==> src/rtl/vfd_freq_meas.sv <==
// vfd_freq_meas: square-wave frequency meter, reports CLK_HZ / period in Hz, 0 Hz on stall
module vfd_freq_meas #(
    parameter logic [31:0] CLK_HZ  = 32'd50_000_000,
    parameter logic [31:0] TIMEOUT = 32'd50_000_000
) (
    input  logic       clk_sys,
    input  logic       rst_n,
    input  logic       sig_in,
    output logic [9:0] freq,
    output logic       freq_vld,
    output logic       meas_ok
);
    localparam logic [1:0] S_WAIT = 2'd0;
    localparam logic [1:0] S_CNT  = 2'd1;
    localparam logic [1:0] S_DIV  = 2'd2;
    localparam logic [1:0] S_OUT  = 2'd3;
    logic        r_s1, r_s2, r_s3;
    logic [31:0] r_cnt, r_div, r_rem, r_quo;
    logic [4:0]  r_bit;
    logic [1:0]  r_state;
    logic [9:0]  r_freq;
    logic        r_vld, r_ok;
    logic        w_rise, w_to, w_ge;
    logic [32:0] w_trial, w_sub;
    assign w_rise   = r_s2 & ~r_s3;
    assign w_to     = (r_cnt == TIMEOUT);
    assign w_trial  = {r_rem, r_quo[31]};
    assign w_sub    = w_trial - {1'b0, r_div};
    assign w_ge     = ~w_sub[32];
    assign freq     = r_freq;
    assign freq_vld = r_vld;
    assign meas_ok  = r_ok;
    // synchronize the asynchronous input and keep one extra stage for edge detection
    always_ff @(posedge clk_sys or negedge rst_n) begin
        if (!rst_n) begin
            r_s1 <= 1'b0;
            r_s2 <= 1'b0;
            r_s3 <= 1'b0;
        end else begin
            r_s1 <= sig_in;
            r_s2 <= r_s1;
            r_s3 <= r_s2;
        end
    end
    // free-running period counter, restarted by every rise and saturating at TIMEOUT
    always_ff @(posedge clk_sys or negedge rst_n) begin
        if (!rst_n)
            r_cnt <= 32'd0;
        else
            r_cnt <= w_rise ? 32'd1 : (w_to ? r_cnt : r_cnt + 32'd1);
    end
    // measurement FSM: latch period, restoring divide one bit per cycle, publish saturated result
    always_ff @(posedge clk_sys or negedge rst_n) begin
        if (!rst_n) begin
            r_state <= S_WAIT;
            r_div   <= 32'd0;
            r_rem   <= 32'd0;
            r_quo   <= 32'd0;
            r_bit   <= 5'd0;
            r_freq  <= 10'd0;
            r_vld   <= 1'b0;
            r_ok    <= 1'b0;
        end else begin
            r_vld <= 1'b0;
            case (r_state)
                S_WAIT: r_state <= w_rise ? S_CNT : S_WAIT;
                S_CNT: begin
                    if (w_rise) begin
                        r_div   <= r_cnt;
                        r_rem   <= 32'd0;
                        r_quo   <= CLK_HZ;
                        r_bit   <= 5'd0;
                        r_state <= S_DIV;
                    end else if (w_to) begin
                        r_freq  <= 10'd0;
                        r_ok    <= 1'b0;
                        r_vld   <= 1'b1;
                        r_state <= S_WAIT;
                    end
                end
                S_DIV: begin
                    r_rem   <= w_ge ? w_sub[31:0] : w_trial[31:0];
                    r_quo   <= {r_quo[30:0], w_ge};
                    r_bit   <= r_bit + 5'd1;
                    r_state <= (r_bit == 5'd31) ? S_OUT : S_DIV;
                end
                default: begin
                    r_freq  <= (|r_quo[31:10]) ? 10'd1023 : r_quo[9:0];
                    r_ok    <= 1'b1;
                    r_vld   <= 1'b1;
                    r_state <= S_CNT;
                end
            endcase
        end
    end
endmodule

==> config.mk <==
export PLATFORM = ihp-sg13g2
export DESIGN_NAME = vfd_freq_meas
export DESIGN_NICKNAME = d
export VERILOG_FILES = /design/src/rtl/vfd_freq_meas.sv
export SDC_FILE = /design/constraint.sdc
export NUM_CORES = 1
export LEC_CHECK = 0
export BUFFER_PORTS_ARGS = -buffer_cell sg13g2_buf_2
export CELL_PAD_IN_SITES_DETAIL_PLACEMENT = 0
export CELL_PAD_IN_SITES_GLOBAL_PLACEMENT = 1
export CORE_UTILIZATION = 54
export DETAILED_ROUTE_END_ITERATION = 10
export PLACE_DENSITY = 0.89
export SYNTH_ARGS = -nofsm -noshare
export SYNTH_HDL_FRONTEND = slang
export SYNTH_SLANG_ARGS = --single-unit
==> constraint.sdc <==
create_clock -name clk_sys -period 3.2 [get_ports clk_sys]
set_input_delay 0 -clock clk_sys [delete_from_list [all_inputs] [get_ports clk_sys]]
set_output_delay 0 -clock clk_sys [all_outputs]
set_load 0.02 [all_outputs]
=== After elaboration in Yosys (flattened, before gate mapping) ===
Cells that the tools add are included.

* Logic and storage cells: 59
* Input port bits: 3
* Bits in registers: 150
* Output and inout bits: 12

* Equal/unequal tests: 9
* Bitwise operators: 4
* Muxes and demuxes: 24
* Reduce and logical (&&, ||, !) cells: 7
* $add $sub $neg: 3

{| class="wikitable"
|+ Operators with widths
! operator !! number
|-
| $mux W32 || 5
|-
| $pmux W32 S2 || 2
|-
| $sub A33 B32 Y33 || 1
|-
| $add A32 B1 Y32 const B || 1
|-
| $eq A32 B26 Y1 const B || 1
|-
| $mux W10 || 3
|-
| $reduce_or A22 Y1 || 1
|-
| $pmux W10 S2 || 1
|-
| $pmux W5 S2 || 1
|-
| $ne A2 B2 Y1 const B || 4
|-
| $mux W1 || 6
|-
| $pmux W2 S3 || 1
|-
| $add A5 B1 Y5 const B || 1
|-
| $eq A5 B5 Y1 const B || 1
|-
| $mux W5 || 1
|-
| $mux W2 || 2
|-
| $pmux W1 S2 || 2
|-
| $reduce_and A2 Y1 || 2
|-
| $ne A3 B3 Y1 const B || 1
|-
| $not A1 Y1 || 3
|-
| $reduce_and A3 Y1 || 1
|-
| $eq A2 B1 Y1 const B || 1
|-
| $eq A2 B2 Y1 const B || 1
|-
| $logic_not A2 Y1 || 1
|-
| 3 further kinds || 3
|}

=== Depth between registers and ports, before layout ===
Gate-level depths: netlist of the first run.

* Depth after elaboration: 4
* Depth in mapped cells: 16
* Mapped depth without buffers: 12

=== Worst setup path after synthesis of the first run ===
Ideal clock, no wire load.

* Path kind: flip-flop to flip-flop
* Start point: register r_cnt[1]
* End point: register r_cnt[31]
* Data required time: 3.080 ns
* Arrival time: 2.060 ns
* Cell stages (with the launch flop): 16
* Path buffers: 3
* Path slack: 1.020 ns
* Setup time: 0.120 ns
* Clock period less this slack: 2.180 ns
* Path through: dfrbpq_1 buf_8 and4_1 buf_4 nand4_1 nor2_2 nand3_1 or2_1 nor4_2 nand3_1 buf_4 nor4_2 and4_2 nand3_1 xor2_1 nor2_2

* Longest elaborated chain between the ends: 3
* Elaborated cells on any way between the ends: 5
* Those cells by class: add/sub: 1; eq/ne: 2; mux: 2

{| class="wikitable"
|+ Ends and longest elaborated chain
! what !! RTL line !! RTL
|-
| start, declared || 18 || <nowiki>logic [31:0] r_cnt, r_div, r_rem, r_quo;</nowiki>
|-
| start signal, assigned || 50 || <nowiki>r_cnt <= w_rise ? 32'd1 : (w_to ? r_cnt : r_cnt + 32'd1);</nowiki>
|-
| $add A32 B1 Y32 || 50 ||
|-
| $mux W32 (2 in series) || 50 ||
|}

Parallel ways exist; a longest one is shown, timed or not. The select of a mux whose other input is x is not followed.
A chain may end at the register's enable or synchronous reset.

=== Worst setup path after layout of the first run ===
* Start point: register r_div[3]
* End point: register r_rem[5]

* Longest elaborated chain between the ends: 3

{| class="wikitable"
|+ Ends and longest elaborated chain
! what !! RTL line !! RTL
|-
| start, declared || 18 ||
|-
| start signal, assigned || 69 || <nowiki>r_div <= r_cnt;</nowiki>
|-
| $sub A33 B32 Y33 || 28 || <nowiki>assign w_sub = w_trial - {1'b0, r_div};</nowiki>
|-
| $mux W32 || 82 || <nowiki>r_rem <= w_ge ? w_sub[31:0] : w_trial[31:0];</nowiki>
|-
| $pmux W32 S2 || 65 || <nowiki>case (r_state)</nowiki>
|-
| end signal, assigned || 82 ||
|-
| end, declared || 18 ||
|}

Every way passes these cells.

==> results of run 1 <==
-- state kept, by name (all words and copies together) (netlist names), 2 cells and up --
register  flops
r_state       2
r_quo        32
r_bit         5
r_div        32
r_rem        32
r_cnt        32
freq         10
-- per-stage QoR --
step	utilization [%]	hold WS (ns)	power [mW]
after floorplan	-	0.0322	5.74
after global placement	54.9	0.0920	6.34
after detailed placement	54.9	0.0953	6.37
after CTS	60.6	0.0874	8.53
after global routing	60.6	0.0930	9.01
final	60.6	0.0995	8.53
-- worst register-to-register path, delay by kind of cell (launching register included) --
kind / cells / stage delay, ns
xor gates and xnor gates: 1 / 0.12
DFF: 1 / 0.18
buffers and inverters: 3 / 0.45
AOI/OAI and AO/OA: 6 / 0.98
and+or+nand+nor: 4 / 0.87
-- kinds of logic after synthesis --
| group | synth area share (%) |
|---|---|
| buf+inv | 6.23 |
| flops | 48.2 |
| simple gates | 21.7 |
| compound gates | 12.3 |
| xor+xnor | 9.04 |
| mux | 2.50 |
-- path summary, 6_finish.rpt --
kind | endpoint | slack, ns
max | r_rem[5] | 0.46
min | r_s1 | 0.1
max reg2reg | r_rem[5] | 0.46
min reg2reg | r_s2 | 0.20
max in group asynchronous | r_div[6] | 2.06
min in group asynchronous | freq[3] | 0.21
-- synth_stat cells (all sizes together) --
library cell	n
nor3	17
or3	5
o21ai	105
nand2b	33
nor4	16
and4	6
a21o	25
a221oi	11
nand2	69
or4	7
xor2	52
or2	8
nor2	64
buf	77
nand4	19
nand3	85
nor2b	30
dfrbpq	150
a21oi	38
xnor2	43
a22oi	10
and2	7
mux2	21
and3	1
inv	61
nand3b	3
-- where the power goes --
part           switching (mW)  internal (mW)
Combinational            1.71           1.31
Clock                   0.654           1.49
Sequential              0.241           3.12
Total                    2.60           5.92
-- final cells by class --
cell class / instances / area [um2]
Clock buffer: 49 / 1500
Clock inverter: 10 / 54.4
Sequential cell: 150 / 7350
Multi-Input combinational cell: 675 / 6960
Fill cell: 1393 / 11000
Inverter: 61 / 332
Timing Repair Buffer: 90 / 699
-- cells in the final DEF, fill, tap and decap left out --
cell	n
xnor2_1	43
buf_2	15
nor2_2	2
and4_2	1
nand2b_1	33
inv_1	71
and3_1	1
a22oi_1	10
nand2_1	69
buf_16	16
nor2_1	62
nor4_1	14
and4_1	5
a21oi_1	38
nor2b_1	30
dlygate4sd3_1	2
dfrbpq_1	150
or4_1	7
nand3b_1	3
and2_1	7
or3_1	5
nand3_1	85
a21o_1	25
nand4_1	19
xor2_1	52
o21ai_1	105
nor4_2	2
buf_8	33
mux2_1	21
or2_1	8
a221oi_1	11
nor3_1	17
buf_1	73
-- layer usage --
metal	vias to the layer above	global-route usage (%)	routed length, um
Metal4	6	0.0649	759
Metal5	-	0	14
Metal1	3521	-	-
Metal2	2963	20.1	13000
Metal3	104	13.6	11200
==> results.sh, run 1 <==
export IMPL_crit_slowest_cell="nand4_1"
export IMPL_worstPathCellList="inv_1 -> a221oi_1 -> a221oi_1 -> o21ai_1 -> nand3_1 -> o21ai_1 -> nand4_1 -> a22oi_1 -> or3_1 -> buf_2 -> buf_1 -> nand3_1 -> xnor2_1 -> o21ai_1"
export IMPL_reg2regPathDepth=14
export IMPL_stdcell_count=1035
export IMPL_synth_seq_cells=150
export IMPL_grt_use_total_pct=8.27
export IMPL_setup_violations=0
export IMPL_max_stage_delay_ns=0.31
export IMPL_place_ws_ns=0.515
export IMPL_worst_path_buf_inv=3
export IMPL_final_nets=1030
export IMPL_yosysWarnings=1
export IMPL_drt_wl_total_um=25000
export IMPL_die_height_um=203
export IMPL_path_common_cell="o21ai_1"
export IMPL_post_route_worst_setup_slack_ns=0.465
export IMPL_worstMarginPinSlew_ns=0.335
export IMPL_outcome="complete, but fails checks"
export IMPL_fp_dieW_um=203
export IMPL_drv_cap=0
export IMPL_final_area_mm2=0.0169
export IMPL_slew_viol_final=0
export IMPL_crit_start="r_div[3]"
export IMPL_drtPass1Iterations=4
export IMPL_min_path_type="in -> reg"
export IMPL_cts_max_level=5
export IMPL_synth_area_leaders="dfrbpq_1 48%, o21ai_1 6.2%, nand3_1 5.1%"
export IMPL_synth_top_cell_area_share_pct=48.2
export IMPL_via_per_inst=6.37
export IMPL_drt_iter0_drc=320
export IMPL_post_cts_repair_setup_buffers=0
export IMPL_finalHoldViolCount=0
export IMPL_cts_resized=0
export IMPL_grt_pass1_vias=6711
export IMPL_postCtsHoldBufs=2
export IMPL_fmax_mhz=366
export IMPL_period_needed_ns=2.74
export IMPL_path_class="reg -> reg"
export IMPL_hold_depth=2
export IMPL_critical_path_required_ns=3.43
export IMPL_dieArea_mm2=0.0412
export IMPL_cts_tree="built"
export IMPL_critPathArrivalTime_ns=2.97
export IMPL_num_rows=44
export IMPL_p_leak_nw=798
export IMPL_postSynthCellCount=963
export IMPL_syn_area_mm2=0.0153
export IMPL_tap_cell_count=0
export IMPL_clockBufferDepth=3
export IMPL_grt_setup_unrepaired="no"
export IMPL_avgSynthCellArea_um2=15.8
export IMPL_path_delay_family="compound AO/OA/AOI/OAI gates"
export IMPL_min_delay_start="sig_in"
export IMPL_ys_seq_area_share_pct=48.2
export IMPL_start_util_pct=54.8
export IMPL_grt_max_degree=17
export IMPL_critPathCaptureType="register"
export IMPL_detailed_place_area_mm2=0.0153
export IMPL_drc=0
export IMPL_place_inst=974
export IMPL_synth_cell_types=32
export IMPL_tns_ns=0
export IMPL_dp_hpwl_um=18400
export IMPL_cts_buffers=49
export IMPL_clkTransAtPathRegs_ns=0.03
export IMPL_core_area_mm2=0.0279
export IMPL_timing_final_crit_share_pct=85.5
export IMPL_grt_pass1_wl_um=41200
export IMPL_clk_latency_ns=0.37
export IMPL_crit_path_max_fanout=8
export IMPL_place_congestion=0.465
export IMPL_grt_ovfl_total=0
export IMPL_drive_above_1_share_pct=6.67
export IMPL_violations="max-fanout violations"
export IMPL_ant_nets=0
export IMPL_synth_top_cell_by_area="dfrbpq_1"
export IMPL_critPathLaunchType="register"
export IMPL_vias=6594
export IMPL_peakVddDrop_v=0.00538
export IMPL_area_growth_pct=10.7
export IMPL_wire_per_inst_um=24.1
export IMPL_worstReg2RegStart="r_div[3]"
export IMPL_cts_root_buf="buf_8"
export IMPL_port_buffers=14
export IMPL_clock_skew_ns=0.00584
export IMPL_cp_num_cells=14
export IMPL_syn_nets=966
export IMPL_pin_count=15
export IMPL_drv_fanout=1
export IMPL_p_per_area_mw_per_mm2=505
export IMPL_antenna_cells=0
export IMPL_max_slew_margin_rel_pct=86.6
export IMPL_clock_sinks=150
export IMPL_antenna_found_initial=0
Power figures use the tool's default switching activity.
==> run 2, diff against run 1 <==
- CORE_ASPECT_RATIO: default -> 2
==> results.sh, run 2 (same netlist as run 1, synthesis figures left out) <==
export IMPL_outcome="complete, but fails checks"
export IMPL_violations="max-fanout violations"
export IMPL_top_usage_layer="Metal2"
export IMPL_use_metal3_pct=10.5
export IMPL_seqPwrFrac_pct=38.9
export IMPL_r2r_end="r_rem[4]"
export IMPL_port_buffers=14
export IMPL_critical_path_required_ns=3.43
export IMPL_timing_final_crit_share_pct=87.3
export IMPL_final_nets=1031
export IMPL_clk_latency_ns=0.37
export IMPL_ant_nets=0
export IMPL_dp_hpwl_um=20600
export IMPL_clock_skew_ns=0.00880
export IMPL_grt_max_degree=17
export IMPL_crit_start="r_rem[14]"
export IMPL_swShare_pct=31.5
export IMPL_place_congestion=0.476
export IMPL_grtUsagemetal2_pct=28.6
export IMPL_peakVddDrop_v=0.00902
export IMPL_fill_cells=1436
export IMPL_drtPass1Iterations=4
export IMPL_min_path_type="in -> reg"
export IMPL_use_metal4_pct=0.109
export IMPL_cp_num_cells=14
export IMPL_drc=0
export IMPL_fp_dieW_um=154
export IMPL_clockBufferDepth=3
export IMPL_core_area_mm2=0.0278
export IMPL_path_class="reg -> reg"
export IMPL_cts_tree="built"
export IMPL_start_util_pct=54.9
export IMPL_clkTransAtPathRegs_ns=0.02
export IMPL_max_slew_margin_rel_pct=81.7
export IMPL_setup_violations=0
export IMPL_tns_ns=0
export IMPL_finalHoldViolCount=0
export IMPL_cts_root_buf="buf_8"
export IMPL_num_rows=62
export IMPL_grt_setup_unrepaired="no"
export IMPL_antenna_cells=0
export IMPL_crit_path_end="r_rem[4]"
export IMPL_critPathCaptureType="register"
export IMPL_post_cts_repair_setup_buffers=0
export IMPL_p_per_area_mw_per_mm2=513
export IMPL_drive_above_1_share_pct=6.66
export IMPL_path_common_cell="o21ai_1"
export IMPL_cts_max_level=5
export IMPL_postCtsHoldBufs=2
export IMPL_die_height_um=273
export IMPL_wire_per_inst_um=26.8
export IMPL_path_delay_family="simple AND/OR/NAND/NOR gates"
export IMPL_worstPathCellList="nand2b_1 -> nand4_1 -> nor4_1 -> o21ai_1 -> nand3_1 -> o21ai_1 -> nand4_1 -> a22oi_1 -> o21ai_1 -> buf_2 -> buf_1 -> nand3_1 -> xor2_1 -> o21ai_1"
export IMPL_vias=7017
export IMPL_totalPowerFinal_mw=8.67
export IMPL_drv_cap=0
export IMPL_grt_use_total_pct=9.23
export IMPL_via_per_inst=6.77
export IMPL_worstReg2RegStart="r_rem[14]"
export IMPL_period_needed_ns=2.79
export IMPL_critPathLaunchType="register"
export IMPL_p_clk_share_pct=24.8
export IMPL_crit_path_max_fanout=8
export IMPL_combPwrFrac_pct=36.3
export IMPL_p_sw_mw=2.73
export IMPL_dieArea_mm2=0.0420
export IMPL_clock_sinks=150
export IMPL_drv_fanout=1
export IMPL_pin_count=15
export IMPL_worst_path_buf_inv=2
export IMPL_max_stage_delay_ns=0.33
export IMPL_layout_commonest_cell="dfrbpq_1"
export IMPL_crit_slowest_cell="o21ai_1"
export IMPL_intPower_mw=5.93
export IMPL_tap_cell_count=0
export IMPL_slew_viol_final=0
export IMPL_cts_buffers=49
export IMPL_drt_iter0_drc=479
export IMPL_min_delay_start="sig_in"
export IMPL_worstMarginPinSlew_ns=0.459
export IMPL_cts_resized=0
export IMPL_antenna_found_initial=0
export IMPL_final_cell_mix="150 x dfrbpq_1, 105 x o21ai_1, 85 x nand3_1"
export IMPL_reg2regPathDepth=14
export IMPL_grt_pass1_vias=6760
export IMPL_grt_pass1_wl_um=44600
export IMPL_drt_wl_total_um=27800
export IMPL_fmax_mhz=358
export IMPL_p_leak_nw=783
export IMPL_grt_ovfl_total=0
export IMPL_critPathArrivalTime_ns=3.03
export IMPL_area_growth_pct=10.8
export IMPL_r2r_slack_ns=0.41
[run 2: per-stage QoR]
stage | hold slack (ns) | util, % | std cells | instance area, um2 | worst slack [ns]
after floorplan | 0.0322 | - | 963 | 15300 | 1.02
after global placement | 0.0917 | 55.1 | 975 | 15300 | 0.517
after detailed placement | 0.0913 | 55.1 | 975 | 15300 | 0.473
after CTS | 0.0728 | 60.8 | 1036 | 16900 | 0.444
after global routing | 0.0719 | 60.8 | 1036 | 16900 | 0.186
final | 0.0951 | 60.8 | 1036 | 16900 | 0.405
[run 2: worst min path at each step]
stage | endpoint | slack (ns) | depth (start not counted)
floorplan | r_s1 | 0.03 | 0
global placement | r_s1 | 0.09 | 1
detailed placement | r_s1 | 0.09 | 1
CTS | r_s1 | 0.07 | 2
global route | r_s1 | 0.07 | 2
finish | r_s1 | 0.1 | 2
[run 2: metal layers]
metal / vias up / wire [um]
Metal5: - / 35
Metal4: 3 / 1390
Metal3: 224 / 9130
Metal2: 3258 / 17200
Metal1: 3532 / -
[run 2: area by class of cell]
cell class	instances	area, um2	area share, %
flip-flops and latches	150	7350	43.5
multi-input cells	675	6960	41.2
clock buffers	49	1500	8.90
repair buffers	91	706	4.18
inverters	61	332	1.96
clock inverters	10	54.4	0.322
[run 2: worst register-to-register path, stage by stage, from the launching register on]
cell and delay (ns):
dfrbpq_1 0.27, nand2b_1 0.16, nand4_1 0.20, nor4_1 0.22
o21ai_1 0.12, nand3_1 0.16, o21ai_1 0.10, nand4_1 0.14
a22oi_1 0.12, o21ai_1 0.33, buf_2 0.23, buf_1 0.22
nand3_1 0.16, xor2_1 0.13, o21ai_1 0.10
[run 2: power by group through the flow]
stage	combinational (mW)	sequential (mW)	clock [mW]
after floorplan	2.42	3.32	0
after global placement	3.08	3.38	0
after detailed placement	3.10	3.39	0
after CTS	3.14	3.37	2.16
after global routing	3.46	3.42	2.24
final	3.14	3.37	2.15
==> run 3, diff against run 2 <==
- RECOVER_POWER: default -> 100
==> results.sh, run 3 (same netlist as run 1, synthesis figures left out) <==
export IMPL_critPathLaunchType="register"
export IMPL_drtPass1Iterations=4
export IMPL_critPathArrivalTime_ns=3.12
export IMPL_tap_cell_count=0
export IMPL_cts_tree="built"
export IMPL_grt_pass1_vias=6760
export IMPL_worstMarginPinSlew_ns=0.430
export IMPL_grt_setup_unrepaired="no"
export IMPL_setup_violations=0
export IMPL_drt_wl_total_um=27800
export IMPL_drive_above_1_share_pct=5.12
export IMPL_drt_iter0_drc=452
export IMPL_core_area_mm2=0.0278
export IMPL_clkTransAtPathRegs_ns=0.02
export IMPL_dieArea_mm2=0.0420
export IMPL_outcome="complete, but fails checks"
export IMPL_grt_use_total_pct=9.23
export IMPL_critPathCaptureType="register"
export IMPL_area_growth_pct=10.5
export IMPL_min_path_type="in -> reg"
export IMPL_cts_max_level=5
export IMPL_stdcell_count=1036
export IMPL_p_per_area_mw_per_mm2=513
export IMPL_ant_nets=0
export IMPL_port_buffers=14
export IMPL_fin_util_pct=60.7
export IMPL_clockBufferDepth=3
export IMPL_violations="max-fanout violations"
export IMPL_tns_ns=0
export IMPL_antenna_found_initial=0
export IMPL_pin_count=15
export IMPL_final_cell_mix="150 x dfrbpq_1, 105 x o21ai_1, 88 x buf_1"
export IMPL_worstReg2RegStart="r_rem[14]"
export IMPL_reg2regPathDepth=14
export IMPL_crit_path_max_fanout=8
export IMPL_fill_cells=1443
export IMPL_clk_latency_ns=0.37
export IMPL_grt_pass1_wl_um=44600
export IMPL_final_nets=1031
export IMPL_finalHoldViolCount=0
export IMPL_drv_fanout=1
export IMPL_max_slew_margin_rel_pct=82.8
export IMPL_totalPowerFinal_mw=8.65
export IMPL_layout_commonest_cell="dfrbpq_1"
export IMPL_cts_buffers=49
export IMPL_vias=7035
export IMPL_r2r_end="r_rem[4]"
export IMPL_place_inst=975
export IMPL_cts_root_buf="buf_8"
export IMPL_peakVddDrop_v=0.00898
export IMPL_multi_input_area_mm2=0.00694
export IMPL_clock_skew_ns=0.00989
export IMPL_grt_ovfl_total=0
export IMPL_drv_cap=0
export IMPL_cts_resized=0
export IMPL_crit_start="r_rem[14]"
export IMPL_num_rows=62
export IMPL_via_per_inst=6.79
export IMPL_dp_hpwl_um=20600
export IMPL_crit_path_end="r_rem[4]"
export IMPL_period_needed_ns=2.89
export IMPL_place_congestion=0.476
export IMPL_wire_per_inst_um=26.8
export IMPL_clock_sinks=150
export IMPL_r2r_slack_ns=0.31
export IMPL_die_height_um=273
export IMPL_grt_max_degree=17
export IMPL_fmax_mhz=347
export IMPL_path_class="reg -> reg"
export IMPL_timing_final_crit_share_pct=90.2
export IMPL_p_leak_nw=783
export IMPL_drc=0
export IMPL_start_util_pct=54.9
export IMPL_slew_viol_final=0
export IMPL_critical_path_required_ns=3.43
export IMPL_antenna_cells=0
export IMPL_fp_dieW_um=154
export IMPL_seq_area_mm2=0.00735
## run 3: cell count changes in the layout (fill, tap and decap cells not counted)
cell    before  now
buf_1       74   88
buf_2       15    1
nor2_1      62   63
nor2_2       2    1
nor4_1      14   15
nor4_2       2    1
## run 3: per-layer routing
metal   routed length [um]  global-route usage [%]
Metal2               17200                    28.6
Metal3                9150                    10.5
Metal4                1380                   0.109
Metal5                  38                       0
## run 3: worst max-delay path, stage by stage (launching register included)
cell and delay, ns:
dfrbpq_1 0.27, nand2b_1 0.17, nand4_1 0.20, nor4_1 0.22, o21ai_1 0.12, nand3_1 0.16, o21ai_1 0.10, nand4_1 0.14
a22oi_1 0.12, o21ai_1 0.34, buf_1 0.27, buf_1 0.24, nand3_1 0.16, xor2_1 0.13, o21ai_1 0.10
## run 3: how the worst min path moves through the flow
stage | start | end | depth (start not counted)
floorplan | sig_in | r_s1 | 0
global placement | sig_in | r_s1 | 1
detailed placement | sig_in | r_s1 | 1
CTS | sig_in | r_s1 | 2
global route | sig_in | r_s1 | 2
finish | sig_in | r_s1 | 2
## run 3: through the flow
step	hold WS [ns]	worst slack [ns]	instance area, um2
floorplan	0.0322	1.02	15300
global placement	0.0917	0.517	15300
detailed placement	0.0913	0.473	15300
CTS	0.0728	0.444	16900
global route	0.0719	0.139	16900
finish	0.0972	0.315	16900
## run 3: layout make-up
cell class / instances / area share [%]
Inverter: 61 / 1.97
Multi-Input combinational cell: 675 / 41.2
Clock inverter: 10 / 0.323
Sequential cell: 150 / 43.6
Timing Repair Buffer: 91 / 4.04
Clock buffer: 49 / 8.92
## run 3: where the power goes
group	total, mW	switching, mW	internal (mW)
clock network	2.15	0.656	1.49
logic	3.13	1.83	1.30
registers	3.37	0.249	3.12
total	8.65	2.74	5.91
## run 3: what timing repair did
action / in CTS / in global routing
hold buffers: 2 / 0
setup buffers: 0 / 0
hold endpoints to repair: 3 / 0
